File: config.mk
export PLATFORM = ihp-sg13g2
export DESIGN_NAME = load_store_unit
export DESIGN_NICKNAME = d
export VERILOG_FILES = /design/src/rtl/load_store_unit_pkg.sv /design/src/rtl/load_store_unit_load_align.sv /design/src/rtl/load_store_unit.sv
export SDC_FILE = /design/constraint.sdc
export NUM_CORES = 1
export LEC_CHECK = 0
export BUFFER_PORTS_ARGS = -buffer_cell sg13g2_buf_2
export CAP_MARGIN = 10
export CORE_MARGIN = 24
export CORE_UTILIZATION = 47
export CTS_CLUSTER_SIZE = 5
export DETAILED_ROUTE_END_ITERATION = 10
export PLACE_DENSITY = 0.77
export SYNTH_ARGS = -nofsm -noshare
export SYNTH_HDL_FRONTEND = slang
export SYNTH_SLANG_ARGS = --single-unit
File: constraint.sdc
create_clock -name ip_clk -period 1.28 [get_ports ip_clk]
set_clock_uncertainty 0.15 [all_clocks]
set_input_delay 0.128 -clock ip_clk [delete_from_list [all_inputs] [get_ports ip_clk]]
set_output_delay 0.128 -clock ip_clk [all_outputs]
set_load 0.05 [all_outputs]
File: src/rtl/load_store_unit_pkg.sv
// Shared definitions for the load/store unit: funct3 codes, FSM encoding,
// byte-enable constants, the registered-op record and the legality check.
package load_store_unit_pkg;

  localparam logic [2:0] F3_LB  = 3'b000;
  localparam logic [2:0] F3_LH  = 3'b001;
  localparam logic [2:0] F3_LW  = 3'b010;
  localparam logic [2:0] F3_LBU = 3'b100;
  localparam logic [2:0] F3_LHU = 3'b101;
  localparam logic [2:0] F3_SB  = 3'b000;
  localparam logic [2:0] F3_SH  = 3'b001;
  localparam logic [2:0] F3_SW  = 3'b010;

  localparam logic [3:0] BE_BYTE = 4'b0001;
  localparam logic [3:0] BE_HALF = 4'b0011;
  localparam logic [3:0] BE_WORD = 4'b1111;

  typedef enum logic [1:0] {
    ST_IDLE  = 2'd0,
    ST_REQ   = 2'd1,
    ST_WB    = 2'd2,
    ST_FAULT = 2'd3
  } lsu_state_e;

  typedef struct packed {
    logic        we;
    logic [2:0]  funct3;
    logic [31:0] addr;
    logic [31:0] data;
    logic [4:0]  rd;
  } lsu_op_t;

  // funct3[1:0] is the access size; funct3[2] (unsigned) is only legal on sub-word loads.
  function automatic logic op_illegal(input logic we, input logic [2:0] f3, input logic [1:0] a);
    case (f3[1:0])
      2'b00:   op_illegal = we & f3[2];
      2'b01:   op_illegal = (we & f3[2]) | a[0];
      2'b10:   op_illegal = f3[2] | (a != 2'b00);
      default: op_illegal = 1'b1;
    endcase
  endfunction

endpackage

File: src/rtl/load_store_unit_load_align.sv
// Load data extraction: picks the byte/half out of the read word by address
// and sign- or zero-extends it according to funct3.
module lsu_load_align
  import load_store_unit_pkg::*;
(
  input  logic [31:0] rdata,
  input  logic [1:0]  addr,
  input  logic [2:0]  funct3,
  output logic [31:0] result
);

  logic [31:0] shifted;
  logic [7:0]  b;
  logic [15:0] h;
  logic        sext;

  always_comb begin
    shifted = rdata >> {addr, 3'b000};
    b       = shifted[7:0];
    h       = addr[1] ? rdata[31:16] : rdata[15:0];
    sext    = ~funct3[2];
    result  = rdata;
    case (funct3[1:0])
      2'b00:   result = {{24{b[7] & sext}}, b};
      2'b01:   result = {{16{h[15] & sext}}, h};
      default: result = rdata;
    endcase
  end

endmodule

File: src/rtl/load_store_unit.sv
// Memory-stage load/store unit: accepts one op from execute, checks alignment,
// runs a req/ack transaction with timeout, and returns extended load data.
module load_store_unit
  import load_store_unit_pkg::*;
#(
  parameter logic [7:0] TIMEOUT = 8'd64
) (
  input  logic        ip_clk,
  input  logic        ip_rst_n,
  input  logic        ip_valid,
  input  logic        ip_mem_write,
  input  logic [2:0]  ip_funct3,
  input  logic [31:0] ip_addr,
  input  logic [31:0] ip_store_data,
  input  logic [4:0]  ip_rd,
  input  logic        ip_mem_ack,
  input  logic        ip_mem_err,
  input  logic [31:0] ip_mem_rdata,
  output logic        op_mem_req,
  output logic        op_mem_we,
  output logic [31:0] op_mem_addr,
  output logic [31:0] op_mem_wdata,
  output logic [3:0]  op_mem_be,
  output logic        op_stall,
  output logic        op_done,
  output logic        op_wb_valid,
  output logic [4:0]  op_wb_rd,
  output logic [31:0] op_wb_data,
  output logic        op_misaligned,
  output logic        op_access_fault,
  output logic [31:0] op_fault_addr
);

  lsu_state_e  state, state_nxt;
  lsu_op_t     op;
  logic [7:0]  cnt;
  logic        fault_mis;
  logic        accept, illegal;
  logic [3:0]  be;
  logic [31:0] wdata, ld_data;

  assign accept  = (state == ST_IDLE) & ip_valid;
  assign illegal = op_illegal(ip_mem_write, ip_funct3, ip_addr[1:0]);

  lsu_load_align u_align (
    .rdata  (ip_mem_rdata),
    .addr   (op.addr[1:0]),
    .funct3 (op.funct3),
    .result (ld_data)
  );

  // Store lane steering from the registered op; loads read the whole word.
  always_comb begin
    be    = BE_WORD;
    wdata = '0;
    if (op.we) begin
      case (op.funct3[1:0])
        2'b00: begin
          be    = BE_BYTE << op.addr[1:0];
          wdata = {4{op.data[7:0]}};
        end
        2'b01: begin
          be    = op.addr[1] ? {BE_HALF[1:0], 2'b00} : BE_HALF;
          wdata = {2{op.data[15:0]}};
        end
        default: begin
          be    = BE_WORD;
          wdata = op.data;
        end
      endcase
    end
  end

  always_comb begin
    state_nxt       = state;
    op_mem_req      = 1'b0;
    op_mem_we       = 1'b0;
    op_mem_addr     = '0;
    op_mem_wdata    = '0;
    op_mem_be       = '0;
    op_done         = 1'b0;
    op_wb_valid     = 1'b0;
    op_misaligned   = 1'b0;
    op_access_fault = 1'b0;
    case (state)
      ST_IDLE: if (ip_valid) state_nxt = illegal ? ST_FAULT : ST_REQ;
      ST_REQ: begin
        op_mem_req   = 1'b1;
        op_mem_we    = op.we;
        op_mem_addr  = {op.addr[31:2], 2'b00};
        op_mem_wdata = wdata;
        op_mem_be    = be;
        // ack beats a coincident timeout; err beats data
        if (ip_mem_ack)                  state_nxt = ip_mem_err ? ST_FAULT : ST_WB;
        else if (cnt == TIMEOUT - 8'd1)  state_nxt = ST_FAULT;
      end
      ST_WB: begin
        op_done     = 1'b1;
        op_wb_valid = ~op.we & (op.rd != 5'd0);
        state_nxt   = ST_IDLE;
      end
      default: begin
        op_misaligned   = fault_mis;
        op_access_fault = ~fault_mis;
        state_nxt       = ST_IDLE;
      end
    endcase
  end

  // Gated by reset so stall is low while the unit is held in reset.
  assign op_stall = ip_rst_n & (accept | (state == ST_REQ));

  always_ff @(posedge ip_clk or negedge ip_rst_n) begin
    if (!ip_rst_n) begin
      state         <= ST_IDLE;
      op            <= '0;
      cnt           <= '0;
      fault_mis     <= 1'b0;
      op_wb_rd      <= '0;
      op_wb_data    <= '0;
      op_fault_addr <= '0;
    end else begin
      state <= state_nxt;
      if (accept) begin
        op        <= '{we: ip_mem_write, funct3: ip_funct3, addr: ip_addr,
                       data: ip_store_data, rd: ip_rd};
        cnt       <= '0;
        fault_mis <= illegal;
      end
      if (state == ST_REQ) cnt <= cnt + 8'd1;
      if (state_nxt == ST_WB) begin
        op_wb_rd   <= op.rd;
        op_wb_data <= ld_data;
      end
      if (state_nxt == ST_FAULT)
        op_fault_addr <= (state == ST_IDLE) ? ip_addr : op.addr;
    end
  end

endmodule

==> Word level (Yosys, flattened, before mapping) <==
Cells that the tools add are included.
{ "totals": {"regBits": 153, "latchBits": 0, "mem_bits_rw": 0, "mem_bits_ro": 0, "in_bits": 110, "out_inout_bits": 144, "word_cells": 67, "n_memories": 0} }
{ "classes": {"add_sub_neg": 1, "mul": 0, "div": 0, "order_cmp": 0, "eq_ne": 8, "n_shift": 2, "n_mux": 26, "bitwise_logic": 12, "reduce_logical": 7} }
{ "ops": {"columns": ["op", "n"], "rows": [
  ["two-way mux 32 bit", 4],
  ["one-hot mux 32 bit (2 select lines)", 2],
  ["right shift 32 x 5 -> 8 bit", 1],
  ["two-way mux 16 bit", 1],
  ["two-way mux 8 bit", 2],
  ["two-way mux 4 bit", 3],
  ["adder 8 x 1 -> 8 bit, second input constant", 1],
  ["== test 2 bit, second input constant", 4],
  ["== test 8 x 6 -> 1 bit, second input constant", 1],
  ["two-way mux 2 bit", 4],
  ["one-hot mux 4 bit (2 select lines)", 1],
  ["two-way mux 1 bit", 7],
  ["AND 1 bit", 6],
  ["== test 2 x 1 -> 1 bit, second input constant", 3],
  ["logical NOT 2 bit", 3],
  ["nonzero test 5 bit", 1],
  ["one-hot mux 2 bit (2 select lines)", 1],
  ["nonzero test 2 bit", 2],
  ["left shift 1 x 2 -> 4 bit, first input constant", 1],
  ["inverter 1 bit", 3],
  ["bitwise OR 1 bit", 3],
  ["one-hot mux 1 bit (3 select lines)", 1],
  ["OR reduction 3 bit", 1]
]} }

==> Longest topological paths before layout <==
Gate-level depths: netlist (run 1).
{ "logic_depth": {"ltp_word": 7, "mapped_depth": 9} }

==> Hierarchy <==
Synthesis (run 1) repeated with hierarchy kept, for this count alone.
{ "unflattened": {"hier_cells": 798, "area_unflattened_um2": 15055.2} }
{ "by_module_without_submodules": {"columns": ["module", "instances", "cells_each", "area_per_inst_um2"], "rows": [
  ["load_store_unit", 1, 674, 13820.2],
  ["lsu_load_align", 1, 124, 1235.0]
]} }

==> Worst setup path after synthesis (run 1) <==
OpenSTA, ideal clock, no wires.
{ "synth_timing": {"kind": "reg2out", "startpoint": "reg state[0]", "endpoint": "out op_mem_wdata[29]", "arrival_time_ns": 1.111, "setup_slack_ns": -0.109, "path_stages_with_launch": 9, "n_path_buf": 4, "cell_sequence": "dfrbpq_1 buf_16 nand2b_2 buf_8 inv_8 buf_4 nand2_2 buf_2 a21oi_1"} }
{ "synth_between": {"elab_chain_cells": 2} }
{ "synth_lines": {"columns": ["item", "line", "rtl"], "rows": [
  ["start, declared", "load_store_unit.sv:34", "lsu_state_e state, state_nxt;"],
  ["start signal, assigned", "load_store_unit.sv:123", "state <= state_nxt;"],
  ["== test 2 x 1 -> 1 bit", "load_store_unit.sv:85", "case (state)"],
  ["two-way mux 32 bit", "load_store_unit.sv:85", null],
  ["end, declared", "load_store_unit.sv:22", "output logic [31:0] op_mem_wdata,"]
]} }
Every way passes these cells.

==> Final worst setup path (run 1) <==
{ "layout_timing": {"startpoint": "reg state[1]", "endpoint": "out op_mem_we"} }
{ "layout_between": {"elab_chain_cells": 2} }
{ "layout_lines": {"columns": ["item", "line", "rtl"], "rows": [
  ["== test 2 x 1 -> 1 bit", "load_store_unit.sv:85", null],
  ["two-way mux 1 bit", "load_store_unit.sv:85", null],
  ["end, declared", "load_store_unit.sv:20", "output logic op_mem_we,"]
]} }
Every way passes these cells.

==> impl_metrics.ini, run 1 <==
[timing]
hold_slack_ns = 0.0305
timing.fmax_mhz = 666
finalHoldViolCount = 0
setup_tns_ns = -14.63
fin_ws_ns = -0.222
rsz0062_at_grt = true
drv_fanout = 1
drv_slew = 0
slew-limit-headroom_pct = 90.1
worstMarginPinSlew_ns = 0.249
setup-violations-final = 104
period_share_pct = 117
finalCriticalPeriod_ns = 1.50

[worst_hold_path]
hold_class = input port to flip-flop
hold_depth = 5
hold_end = fault_mis$_DFFE_PN0P_
min_from = ip_funct3[2]

[synth]
ys_ff_latch = 153
synth_compound_area_share_pct = 9.69
netlist_area_sq_um = 14200
syn_avg_cell_area_sq_um = 20.3
yosys.area_share.simple_pct = 10.2
synth_cell_type_count = 36
synthMuxAreaShare_pct = 19.7
ys_seq_area_share_pct = 52.9
synth_comb_area_leader = multiplexers
synth_warnings = 1
synth_cells = 699
synth-xor-area-share_pct = 0.102

[floorplanning]
ioPinCount = 254
start_util_pct = 48.1
die_width_um = 222
die_area_sq_um = 49200
n_tap_cell = 0
die_y_um = 222
rows = 45
core_sq_um = 29500

[critical_path]
path_buf_inv = 6
ff2ff_path_depth = 8
r2r_slack_ns = -0.13
cp_slowest_cell = dfrbpq_2
critPathKind = flip-flop to output port
critPathCaptureType = output port
critPathMaxFanout = 6
cp-start-kind = flip-flop
crit_chain = nand2b_2 -> inv_8 -> nand2_2 -> buf_8 -> inv_8 -> buf_16 -> buf_1 -> buf_16
path_delay_family = buffers and inverters
arrival_ns = 1.22
cp_slowest_stage_delay_ns = 0.18
r2r_start = state[1]$_DFF_PN0_
required_ns = 1.00
reg2reg_to = op_fault_addr[9]$_DFFE_PN0P_

[cells_and_area]
final_core_util_pct = 74.7
seq_area_sq_um = 7510
nFillCells = 1058
area.growth.synth_to_final_pct = 55.3
multi_input_area_sq_um = 5840
final_nets = 1312
drive_gt1_share_pct = 37.4
antennaDiodeCount = 0

[clock_tree]
htree_levels = 5
tritoncts = built
clockBufferDepth = 3
cts_sinks = 153
cts_buffers = 49
ctsRootBufferMaster = buf_8
holdBufCountCts = 109
path_clk_slew_ns = 0.02
clk_latency_ns = 0.38

[global_routing]
grt_overflow = 0
grt_pass1_wl_mm = 60.1
antenna_found_initial = 0
grt_pass1_vias = 7353
grt_max_degree = 17
grt_util_all_layers_pct = 11.1

[run_status]
outcome = complete, but fails checks
violations = fanout limit, setup timing

[detailed_routing]
viasPerCell = 6.20
dr.pass1.iters = 5
vias = 7485
wire_per_inst_um = 36.0
drtIter0Drc = 564
drt-total-wl_mm = 43.5
metal2Wirelength_mm = 22.6
wl_metal3_mm = 17.7
antenna_left = 0
wl_metal4_mm = 3.06
drcViolationCount = 0

[run]
cap_violations = 0

[place]
post-place-ws_ns = -0.0685
gp_congestion = 0.590
dpl.hpwl_mm = 27.9
port-buffer-count = 251

[pwr]
finalPower_mw = 29.4
peakVddDrop_v = 0.0211
p_leak_nw = 750
cellPowerDensity_nw_per_um2 = 1340
[power breakdown]
group / internal, mW / total [mW] / switching (mW)
registers: 9.65 / 10.8 / 1.13
clock network: 3.72 / 5.41 / 1.69
logic: 6.19 / 13.2 / 7.04
[worst reg2reg max path, stage delays in order (launching register included)]
cell      delay [ns]
dfrbpq_2        0.18
buf_1           0.10
buf_2           0.09
nand3b_1        0.08
nor3_2          0.05
a221oi_1        0.18
buf_4           0.18
buf_1           0.11
mux2_1          0.17
[worst max-delay path by stage]
stage / startpoint / endpoint / slack, ns / cells after the start
floorplan: state[0]$_DFF_PN0_ / op_mem_wdata[29] / -0.11 / 8
global placement: ip_addr[0] / op_fault_addr[8]$_DFFE_PN0P_ / -0.06 / 7
detailed placement: ip_addr[0] / op_fault_addr[7]$_DFFE_PN0P_ / -0.07 / 7
CTS: state[1]$_DFF_PN0_ / op_mem_wdata[1] / -0.21 / 8
global route: state[1]$_DFF_PN0_ / op_mem_we / -0.33 / 8
finish: state[1]$_DFF_PN0_ / op_mem_we / -0.22 / 8
[stage by stage]
stage / cell area (sq um) / cells
2_1_floorplan: 14200 / 700
3_3_place_gp: 16800 / 1017
3_5_place_dp: 16800 / 1017
4_1_cts: 21400 / 1184
5_1_grt: 22000 / 1207
6_report: 22000 / 1207
[per-layer routing]
metal	vias up	share of wire [%]	track usage, %
Metal5	-	0.17	0
Metal2	3528	52	28.6
Metal1	3558	-	-
Metal3	385	41	16.5
Metal4	14	7.0	0.721
[Yosys cell counts (all sizes together)]
cell,count,area [sq um]
a21o,19,241
nor3,12,116
nand3,3,27.2
dfrbpq,153,7500
o21ai,29,263
a22oi,16,174
a21oi,48,435
mux4,1,38.1
and2,52,474
nand2,55,403
or2,2,18.1
tielo,1,7.26
nor4,6,76.2
xor2,1,14.5
inv,34,200
nor2b,14,127
nand2b,4,47.2
buf,60,840
mux2,152,2760
a221oi,18,261
nor2,15,112
and3,1,12.7
or4,1,14.5
nand3b,2,25.4
[state kept, by name, summed over array words and instances (netlist names)]
signal         count
op_wb_data        32
op_wb_rd           5
cnt                8
state              2
fault_mis          1
op                73
op_fault_addr     32
[what timing repair did]
action	in CTS	in global routing
hold endpoints to repair	142	1
endpoints found under the setup margin	92	196
resized for setup	194	73
pin swaps	3	15
setup buffers	3	25
[area by class of cell]
cell class	instances	share of cell area (%)
tie	2	0.0659
sequential	153	34.1
clock inverter	7	0.173
timing repair buffer	511	31.3
multi-input combinational	451	26.5
inverter	34	0.997
clock buffer	49	6.83
[cells by family after synthesis]
family | count (synthesis)
flops | 153
other cells | 1
compound gates | 130
buf+inv | 94
simple gates | 167
xor+xnor | 1
mux | 153
[cells in the final DEF (no fill, tap or decap), drive strengths merged]
| cell type | instances |
|---|---|
| tielo | 2 |
| nand3b | 2 |
| nor4 | 6 |
| nor3 | 12 |
| dfrbpq | 153 |
| nand2 | 55 |
| and3 | 1 |
| a22oi | 16 |
| nand3 | 3 |
| a221oi | 18 |
| mux4 | 1 |
| or2 | 2 |
| inv | 41 |
| xor2 | 1 |
| nand2b | 4 |
| o21ai | 29 |
| a21oi | 48 |
| buf | 451 |
| nor2 | 15 |
| and2 | 52 |
| mux2 | 152 |
| dlygate4sd3 | 109 |
| a21o | 19 |
| or4 | 1 |
| nor2b | 14 |
(Power assumes the default switching activity.)
==> inputs of run 2 (changes only) <==
--- a/config.mk
+++ b/config.mk
@@ -7,11 +7,12 @@
 export LEC_CHECK = 0
 export BUFFER_PORTS_ARGS = -buffer_cell sg13g2_buf_2
 export CAP_MARGIN = 10
-export CORE_MARGIN = 24
+export CORE_MARGIN = 20
 export CORE_UTILIZATION = 47
 export CTS_CLUSTER_SIZE = 5
 export DETAILED_ROUTE_END_ITERATION = 10
-export PLACE_DENSITY = 0.77
+export PLACE_DENSITY = 0.76
 export SYNTH_ARGS = -nofsm -noshare
 export SYNTH_HDL_FRONTEND = slang
+export SYNTH_HIERARCHICAL = 1
 export SYNTH_SLANG_ARGS = --single-unit
==> run 2 against run 1 <==
The run still ends with fanout limit, setup timing unresolved. Clock power barely moved. Global-route usage is 0.79 points higher. Via count grew 7.8%. Cell count rose by 10%. Sequential share of layout area is 2.3 points lower. Wire length up 1.7%. Synthesized cell count grew 14%. Non-clock buffer count increased by 28. Cell area up 7.4%. Critical endpoint is now op_mem_addr[28]. Highest routed layer unchanged.
==> impl_metrics.ini, run 2 <==
[timing]
hold_slack_ns = 0.0924
drv_fanout = 1
timing.fmax_mhz = 646
fin_ws_ns = -0.269
slew-limit-headroom_pct = 90.1
finalCriticalPeriod_ns = 1.55
drv_slew = 0
period_share_pct = 121
worstMarginPinSlew_ns = 0.247
finalHoldViolCount = 0
rsz0062_at_grt = true
setup-violations-final = 178

[detailed_routing]
vias = 8067
wire_per_inst_um = 33.3
antenna_left = 0
drt-total-wl_mm = 44.3
drcViolationCount = 0
viasPerCell = 6.06
dr.pass1.iters = 5
drtIter0Drc = 578

[pwr]
p_clk_share_pct = 16.9
switchingPower_mw = 11.0
peakVddDrop_v = 0.0162
finalPower_mw = 32.1
p_seq_share_pct = 33.6
p_leak_nw = 774
cellPowerDensity_nw_per_um2 = 1360
power_frac_comb_pct = 49.5
p_sw_share_pct = 34.3
p_int_mw = 21.1

[synth]
synth_warnings = 4
ys_ff_latch = 153
synth_cell_type_count = 35
synth_cells = 798
syn_avg_cell_area_sq_um = 18.9
synth_common_cells = dfrbpq_1, mux2_1, nor2_1
synth_area_leader_cell = dfrbpq_1
ys_seq_area_share_pct = 49.8
yosys.area.top_type_share_pct = 49.8
netlist_area_sq_um = 15100
ys_top_cells_by_area = dfrbpq_1, mux2_1, nor2_1
ys.flop_type = dfrbpq_1
yosys.cell_count.top_type = dfrbpq_1

[clock_tree]
tritoncts = built
htree_levels = 5
cts_buffers = 49
cts_sinks = 153
ctsRootBufferMaster = buf_8
clk_latency_ns = 0.36
clockBufferDepth = 3
path_clk_slew_ns = 0.03

[critical_path]
r2r_start = state[1]$_DFF_PN0_
worstSetupEndpoint = op_mem_addr[28]
critPathKind = flip-flop to output port
cp_slowest_cell = dfrbpq_2
cp-start-kind = flip-flop
critPathMaxFanout = 8
ff2ff_path_depth = 11
path_buf_inv = 7
critPathCaptureType = output port
required_ns = 1.00
crit_chain = inv_8 -> nand2_2 -> inv_4 -> buf_8 -> buf_1 -> buf_16 -> buf_16 -> and2_1 -> buf_8
cp_slowest_stage_delay_ns = 0.21
startpoint = state[1]$_DFF_PN0_
path_delay_family = buffers and inverters
reg2reg_to = op_fault_addr[7]$_DFFE_PN0P_
r2r_slack_ns = -0.23
arrival_ns = 1.27
path_depth = 9

[place]
gp_congestion = 0.593
dpl.hpwl_mm = 29.2
dpl.cell_count = 1151
port-buffer-count = 251
postPlaceCellArea_sq_um = 18400
post-place-ws_ns = -0.375

[global_routing]
grt_max_degree = 17
grt_util_all_layers_pct = 11.9
grt_pass1_vias = 8258
grt_pass1_wl_mm = 64.9
grt_overflow = 0
antenna_found_initial = 0

[cells_and_area]
finalInstanceArea_sq_um = 23600
layout_commonest_cell = buf_2
largest-register = op
final_nets = 1435
layout.cells.non_filler = 1331
drive_gt1_share_pct = 36.3
largest_reg_flops = 73
nFillCells = 1087
antennaDiodeCount = 0
reg_top3 = op x73, op_fault_addr x32, op_wb_data x32
area.growth.synth_to_final_pct = 57.0
layout_common_cells = buf_2, buf_8, mux2_1, dfrbpq_1, nor2_1

[worst_hold_path]
hold_class = input port to flip-flop

[floorplanning]
die_width_um = 219
ioPinCount = 254
start_util_pct = 48.5
rows = 46
core_sq_um = 31000
die_y_um = 219
n_tap_cell = 0
die_area_sq_um = 48000

[run_status]
outcome = complete, but fails checks
violations = fanout limit, setup timing

[run]
cap_violations = 0
-- run 2: area by class of cell --
cell class / count / area, sq um / share of cell area (%)
clock inverters: 7 / 38.1 / 0.161
clock buffers: 50 / 1510 / 6.39
repair buffers: 539 / 7700 / 32.6
inverters: 13 / 103 / 0.437
flip-flops and latches: 153 / 7510 / 31.8
multi-input cells: 567 / 6760 / 28.6
tie cells: 2 / 14.5 / 0.0614
-- run 2: worst min-delay path, cell delays in order --
cell and delay [ns]:
buf_2 0.08, or2_1 0.10, nand2_1 0.15, nand2_1 0.07
o21ai_1 0.04
-- run 2: worst min path at each step --
stage	startpoint	endpoint	slack (ns)	cells past startpoint
detailed placement	cnt[7]$_DFFE_PN0P_	cnt[7]$_DFFE_PN0P_	0.15	1
CTS	ip_valid	cnt[4]$_DFFE_PN0P_	0.0004	5
finish	ip_valid	cnt[5]$_DFFE_PN0P_	0.09	5
global placement	cnt[7]$_DFFE_PN0P_	cnt[7]$_DFFE_PN0P_	0.14	1
global route	ip_valid	cnt[4]$_DFFE_PN0P_	0.10	6
floorplan	ip_valid	cnt[6]$_DFFE_PN0P_	0.05	1
-- run 2: cell families after synthesis --
logic type	share of synthesized area, %
AO/OA/AOI/OAI	9.41
AND/OR/NAND/NOR	15.3
other	0.0482
multiplexers	18.9
buffers and inverters	6.42
flip-flops	49.8
XOR/XNOR	0.0964
-- run 2: per-layer routing --
layer / wire length (um) / GRT usage (%) / up-vias
Metal3: 18100 / 17.2 / 336
Metal5: 15 / 0 / -
Metal1: - / - / 3967
Metal2: 24000 / 31.7 / 3762
Metal4: 2150 / 0.386 / 2
-- run 2: repair_timing --
item	4_1_cts	5_1_grt
endpoints found under the hold margin	142	0
gates resized for setup	237	34
pin swaps	16	16
endpoints found under the setup margin	212	216
gates cloned	0	0
setup buffers	13	9
hold buffers	107	0
-- run 2: stage by stage --
| stage | utilization [%] | setup TNS [ns] |
|---|---|---|
| 2_1_floorplan | - | -2.77 |
| 3_3_place_gp | 59.2 | -7.27 |
| 3_5_place_dp | 59.2 | -10.80 |
| 4_1_cts | 75.2 | -22.22 |
| 5_1_grt | 76.1 | -41.24 |
| 6_report | 76.1 | -28.26 |
-- run 2: power groups by stage --
stage | logic [mW] | registers (mW) | clock network [mW]
floorplan | 7.34 | 12.0 | 0
global placement | 12.4 | 10.7 | 0
detailed placement | 12.6 | 10.7 | 0
CTS | 15.0 | 10.7 | 5.43
global route | 16.6 | 11.0 | 5.67
finish | 15.9 | 10.8 | 5.43
==> inputs of run 3 (changes only) <==
--- a/config.mk
+++ b/config.mk
@@ -8,10 +8,10 @@
 export BUFFER_PORTS_ARGS = -buffer_cell sg13g2_buf_2
 export CAP_MARGIN = 10
 export CORE_MARGIN = 20
-export CORE_UTILIZATION = 47
+export CORE_UTILIZATION = 49
 export CTS_CLUSTER_SIZE = 5
 export DETAILED_ROUTE_END_ITERATION = 10
-export PLACE_DENSITY = 0.76
+export PLACE_DENSITY = 0.79
 export SYNTH_ARGS = -nofsm -noshare
 export SYNTH_HDL_FRONTEND = slang
 export SYNTH_HIERARCHICAL = 1
==> run 3 against run 2 <==
The flow still finishes with violations (fanout limit, setup timing). Worst hold slack got worse by 0.015 ns. Sequential share of layout area decreased by 0.070 points. Register-to-register slack lost 0.08 ns. Die area down 3.3%. Cell count up 0.90%. Utilization is 3.6 points higher. Global-route usage is 1.0 points higher. Critical endpoint is now op_fault_addr[14]$_DFFE_PN0P_. Largest cell class unchanged.
==> impl_metrics.ini, run 3 (synthesis gave the netlist of run 2 again) <==
[pwr]
peakVddDrop_v = 0.0179
p_leak_nw = 698
finalPower_mw = 32.8
cellPowerDensity_nw_per_um2 = 1380

[floorplanning]
die_area_sq_um = 46300
rows = 45
start_util_pct = 50.7
ioPinCount = 254
die_y_um = 215
core_sq_um = 29700
die_width_um = 215
n_tap_cell = 0

[cells_and_area]
multi_input_area_sq_um = 6790
layout_commonest_cell = buf_2
seq_area_sq_um = 7510
largest_reg_flops = 73
drive_gt1_share_pct = 37.2
antennaDiodeCount = 0
largest-register = op
layout_common_cells = buf_2, buf_8, mux2_1, dfrbpq_1, nor2_1
area.growth.synth_to_final_pct = 57.4
final_nets = 1448
reg_top3 = op x73, op_fault_addr x32, op_wb_data x32
nFillCells = 929

[timing]
drv_slew = 0
finalCriticalPeriod_ns = 1.59
hold_slack_ns = 0.0773
finalHoldViolCount = 0
fin_ws_ns = -0.307
slew-limit-headroom_pct = 88.8
drv_fanout = 1
period_share_pct = 124
setup-violations-final = 214
timing.fmax_mhz = 630
setup_tns_ns = -35.20
worstMarginPinSlew_ns = 0.280
rsz0062_at_grt = true

[global_routing]
grt_util_all_layers_pct = 12.9
grt_overflow = 0
grtUsagemetal2_pct = 33.8
grt_use_metal4_pct = 1.88
metal3_usage_pct = 18.0
grt_pass1_vias = 8513
grt_pass1_wl_mm = 66.5
busiest_layer = Metal2
grt_max_degree = 17
antenna_found_initial = 0

[detailed_routing]
wl_metal3_mm = 19.3
viasPerCell = 6.67
vias = 8959
antenna_left = 0
dr.pass1.iters = 5
wire_per_inst_um = 37.4
drtIter0Drc = 799
wl_metal4_mm = 5.58
metal2Wirelength_mm = 25.4
drt-total-wl_mm = 50.3
drcViolationCount = 0

[clock_tree]
clockBufferDepth = 3
cts_buffers = 49
cts_sinks = 153
tritoncts = built
ctsRootBufferMaster = buf_8
htree_levels = 5
path_clk_slew_ns = 0.03
clk_latency_ns = 0.37

[critical_path]
path_buf_inv = 6
path_delay_family = buffers and inverters
critPathKind = flip-flop to flip-flop
cp_slowest_stage_delay_ns = 0.21
required_ns = 1.35
cp_slowest_cell = dfrbpq_2
cp-start-kind = flip-flop
critPathMaxFanout = 6
crit_top_cell = buf_1
arrival_ns = 1.66
r2r_start = state[1]$_DFF_PN0_
crit_chain = inv_8 -> nand2_2 -> inv_4 -> buf_1 -> nand4_1 -> buf_2 -> and2_2 -> buf_1 -> buf_1 -> a221oi_1
startpoint = state[1]$_DFF_PN0_
critPathCaptureType = flip-flop

[place]
port-buffer-count = 251
dpl.hpwl_mm = 28.4
gp_congestion = 0.568

[worst_hold_path]
hold_class = input port to flip-flop
min_from = ip_valid

[run]
cap_violations = 0

[run_status]
outcome = complete, but fails checks
violations = fanout limit, setup timing
==> run 3: cell count changes in the layout (fill, tap and decap cells not counted), moves of 2 or more <==
cell     before  now
nor2b_2       3    8
nor2b_1      22   17
and2_2       14   18
buf_1        75   81
buf_16       23   21
buf_2       212  220
and2_1       27   23
==> run 3: timing repair <==
item,4_1_cts,5_1_grt
endpoints found under the hold margin,141,0
setup buffers,31,9
resized for setup,241,85
pin swaps,29,21
hold buffers,107,0
setup endpoints to repair,200,213
==> run 3: worst paths after layout <==
path | end | slack (ns) | cells after the start
setup reg to reg | op_fault_addr[14]$_DFFE_PN0P_ | -0.31 | 10
max in group asynchronous | op[59]$_DFFE_PN0P_ | 0.27 | 4
hold / removal | op[43]$_DFFE_PN0P_ | 0.08 | 5
setup / recovery | op_fault_addr[14]$_DFFE_PN0P_ | -0.31 | 10
hold reg to reg | op[33]$_DFFE_PN0P_ | 0.16 | 1
min in group asynchronous | op_fault_addr[12]$_DFFE_PN0P_ | 0.33 | 3
==> run 3: layer usage <==
| metal | share of wire (%) | vias to the layer above |
|---|---|---|
| Metal5 | 0.014 | - |
| Metal3 | 38 | 668 |
| Metal1 | - | 4003 |
| Metal2 | 51 | 4286 |
| Metal4 | 11 | 2 |
==> run 3: stage by stage <==
stage          instances  setup slack [ns]  utilization, %  cell area, sq um
3_5_place_dp        1144            -0.134            60.6             18000
4_1_cts             1335            -0.233            77.5             23000
6_report            1343            -0.307            79.7             23700
3_3_place_gp        1144           -0.0812            60.6             18000
2_1_floorplan        799           -0.0947               -             15100
5_1_grt             1343            -0.361            79.7             23700
==> run 3: report_power, final <==
part	switching, mW	internal [mW]
clock	1.75	3.72
sequential	1.24	9.65
combinational	8.62	7.81
==> run 3: layout make-up <==
class / count / area share (%)
multi-input combinational: 567 / 28.7
sequential: 153 / 31.7
clock inverter: 7 / 0.161
inverter: 13 / 0.436
clock buffer: 49 / 6.35
tie: 2 / 0.0612
timing repair buffer: 552 / 32.6
==> run 3: worst reg2reg max path, delay by kind of cell, from the launching register on <==
| family | cells | stage delay, ns |
|---|---|---|
| buffers and inverters | 6 | 0.51 |
| flip-flops | 1 | 0.21 |
| AND/OR/NAND/NOR | 3 | 0.42 |
| AO/OA/AOI/OAI | 1 | 0.15 |
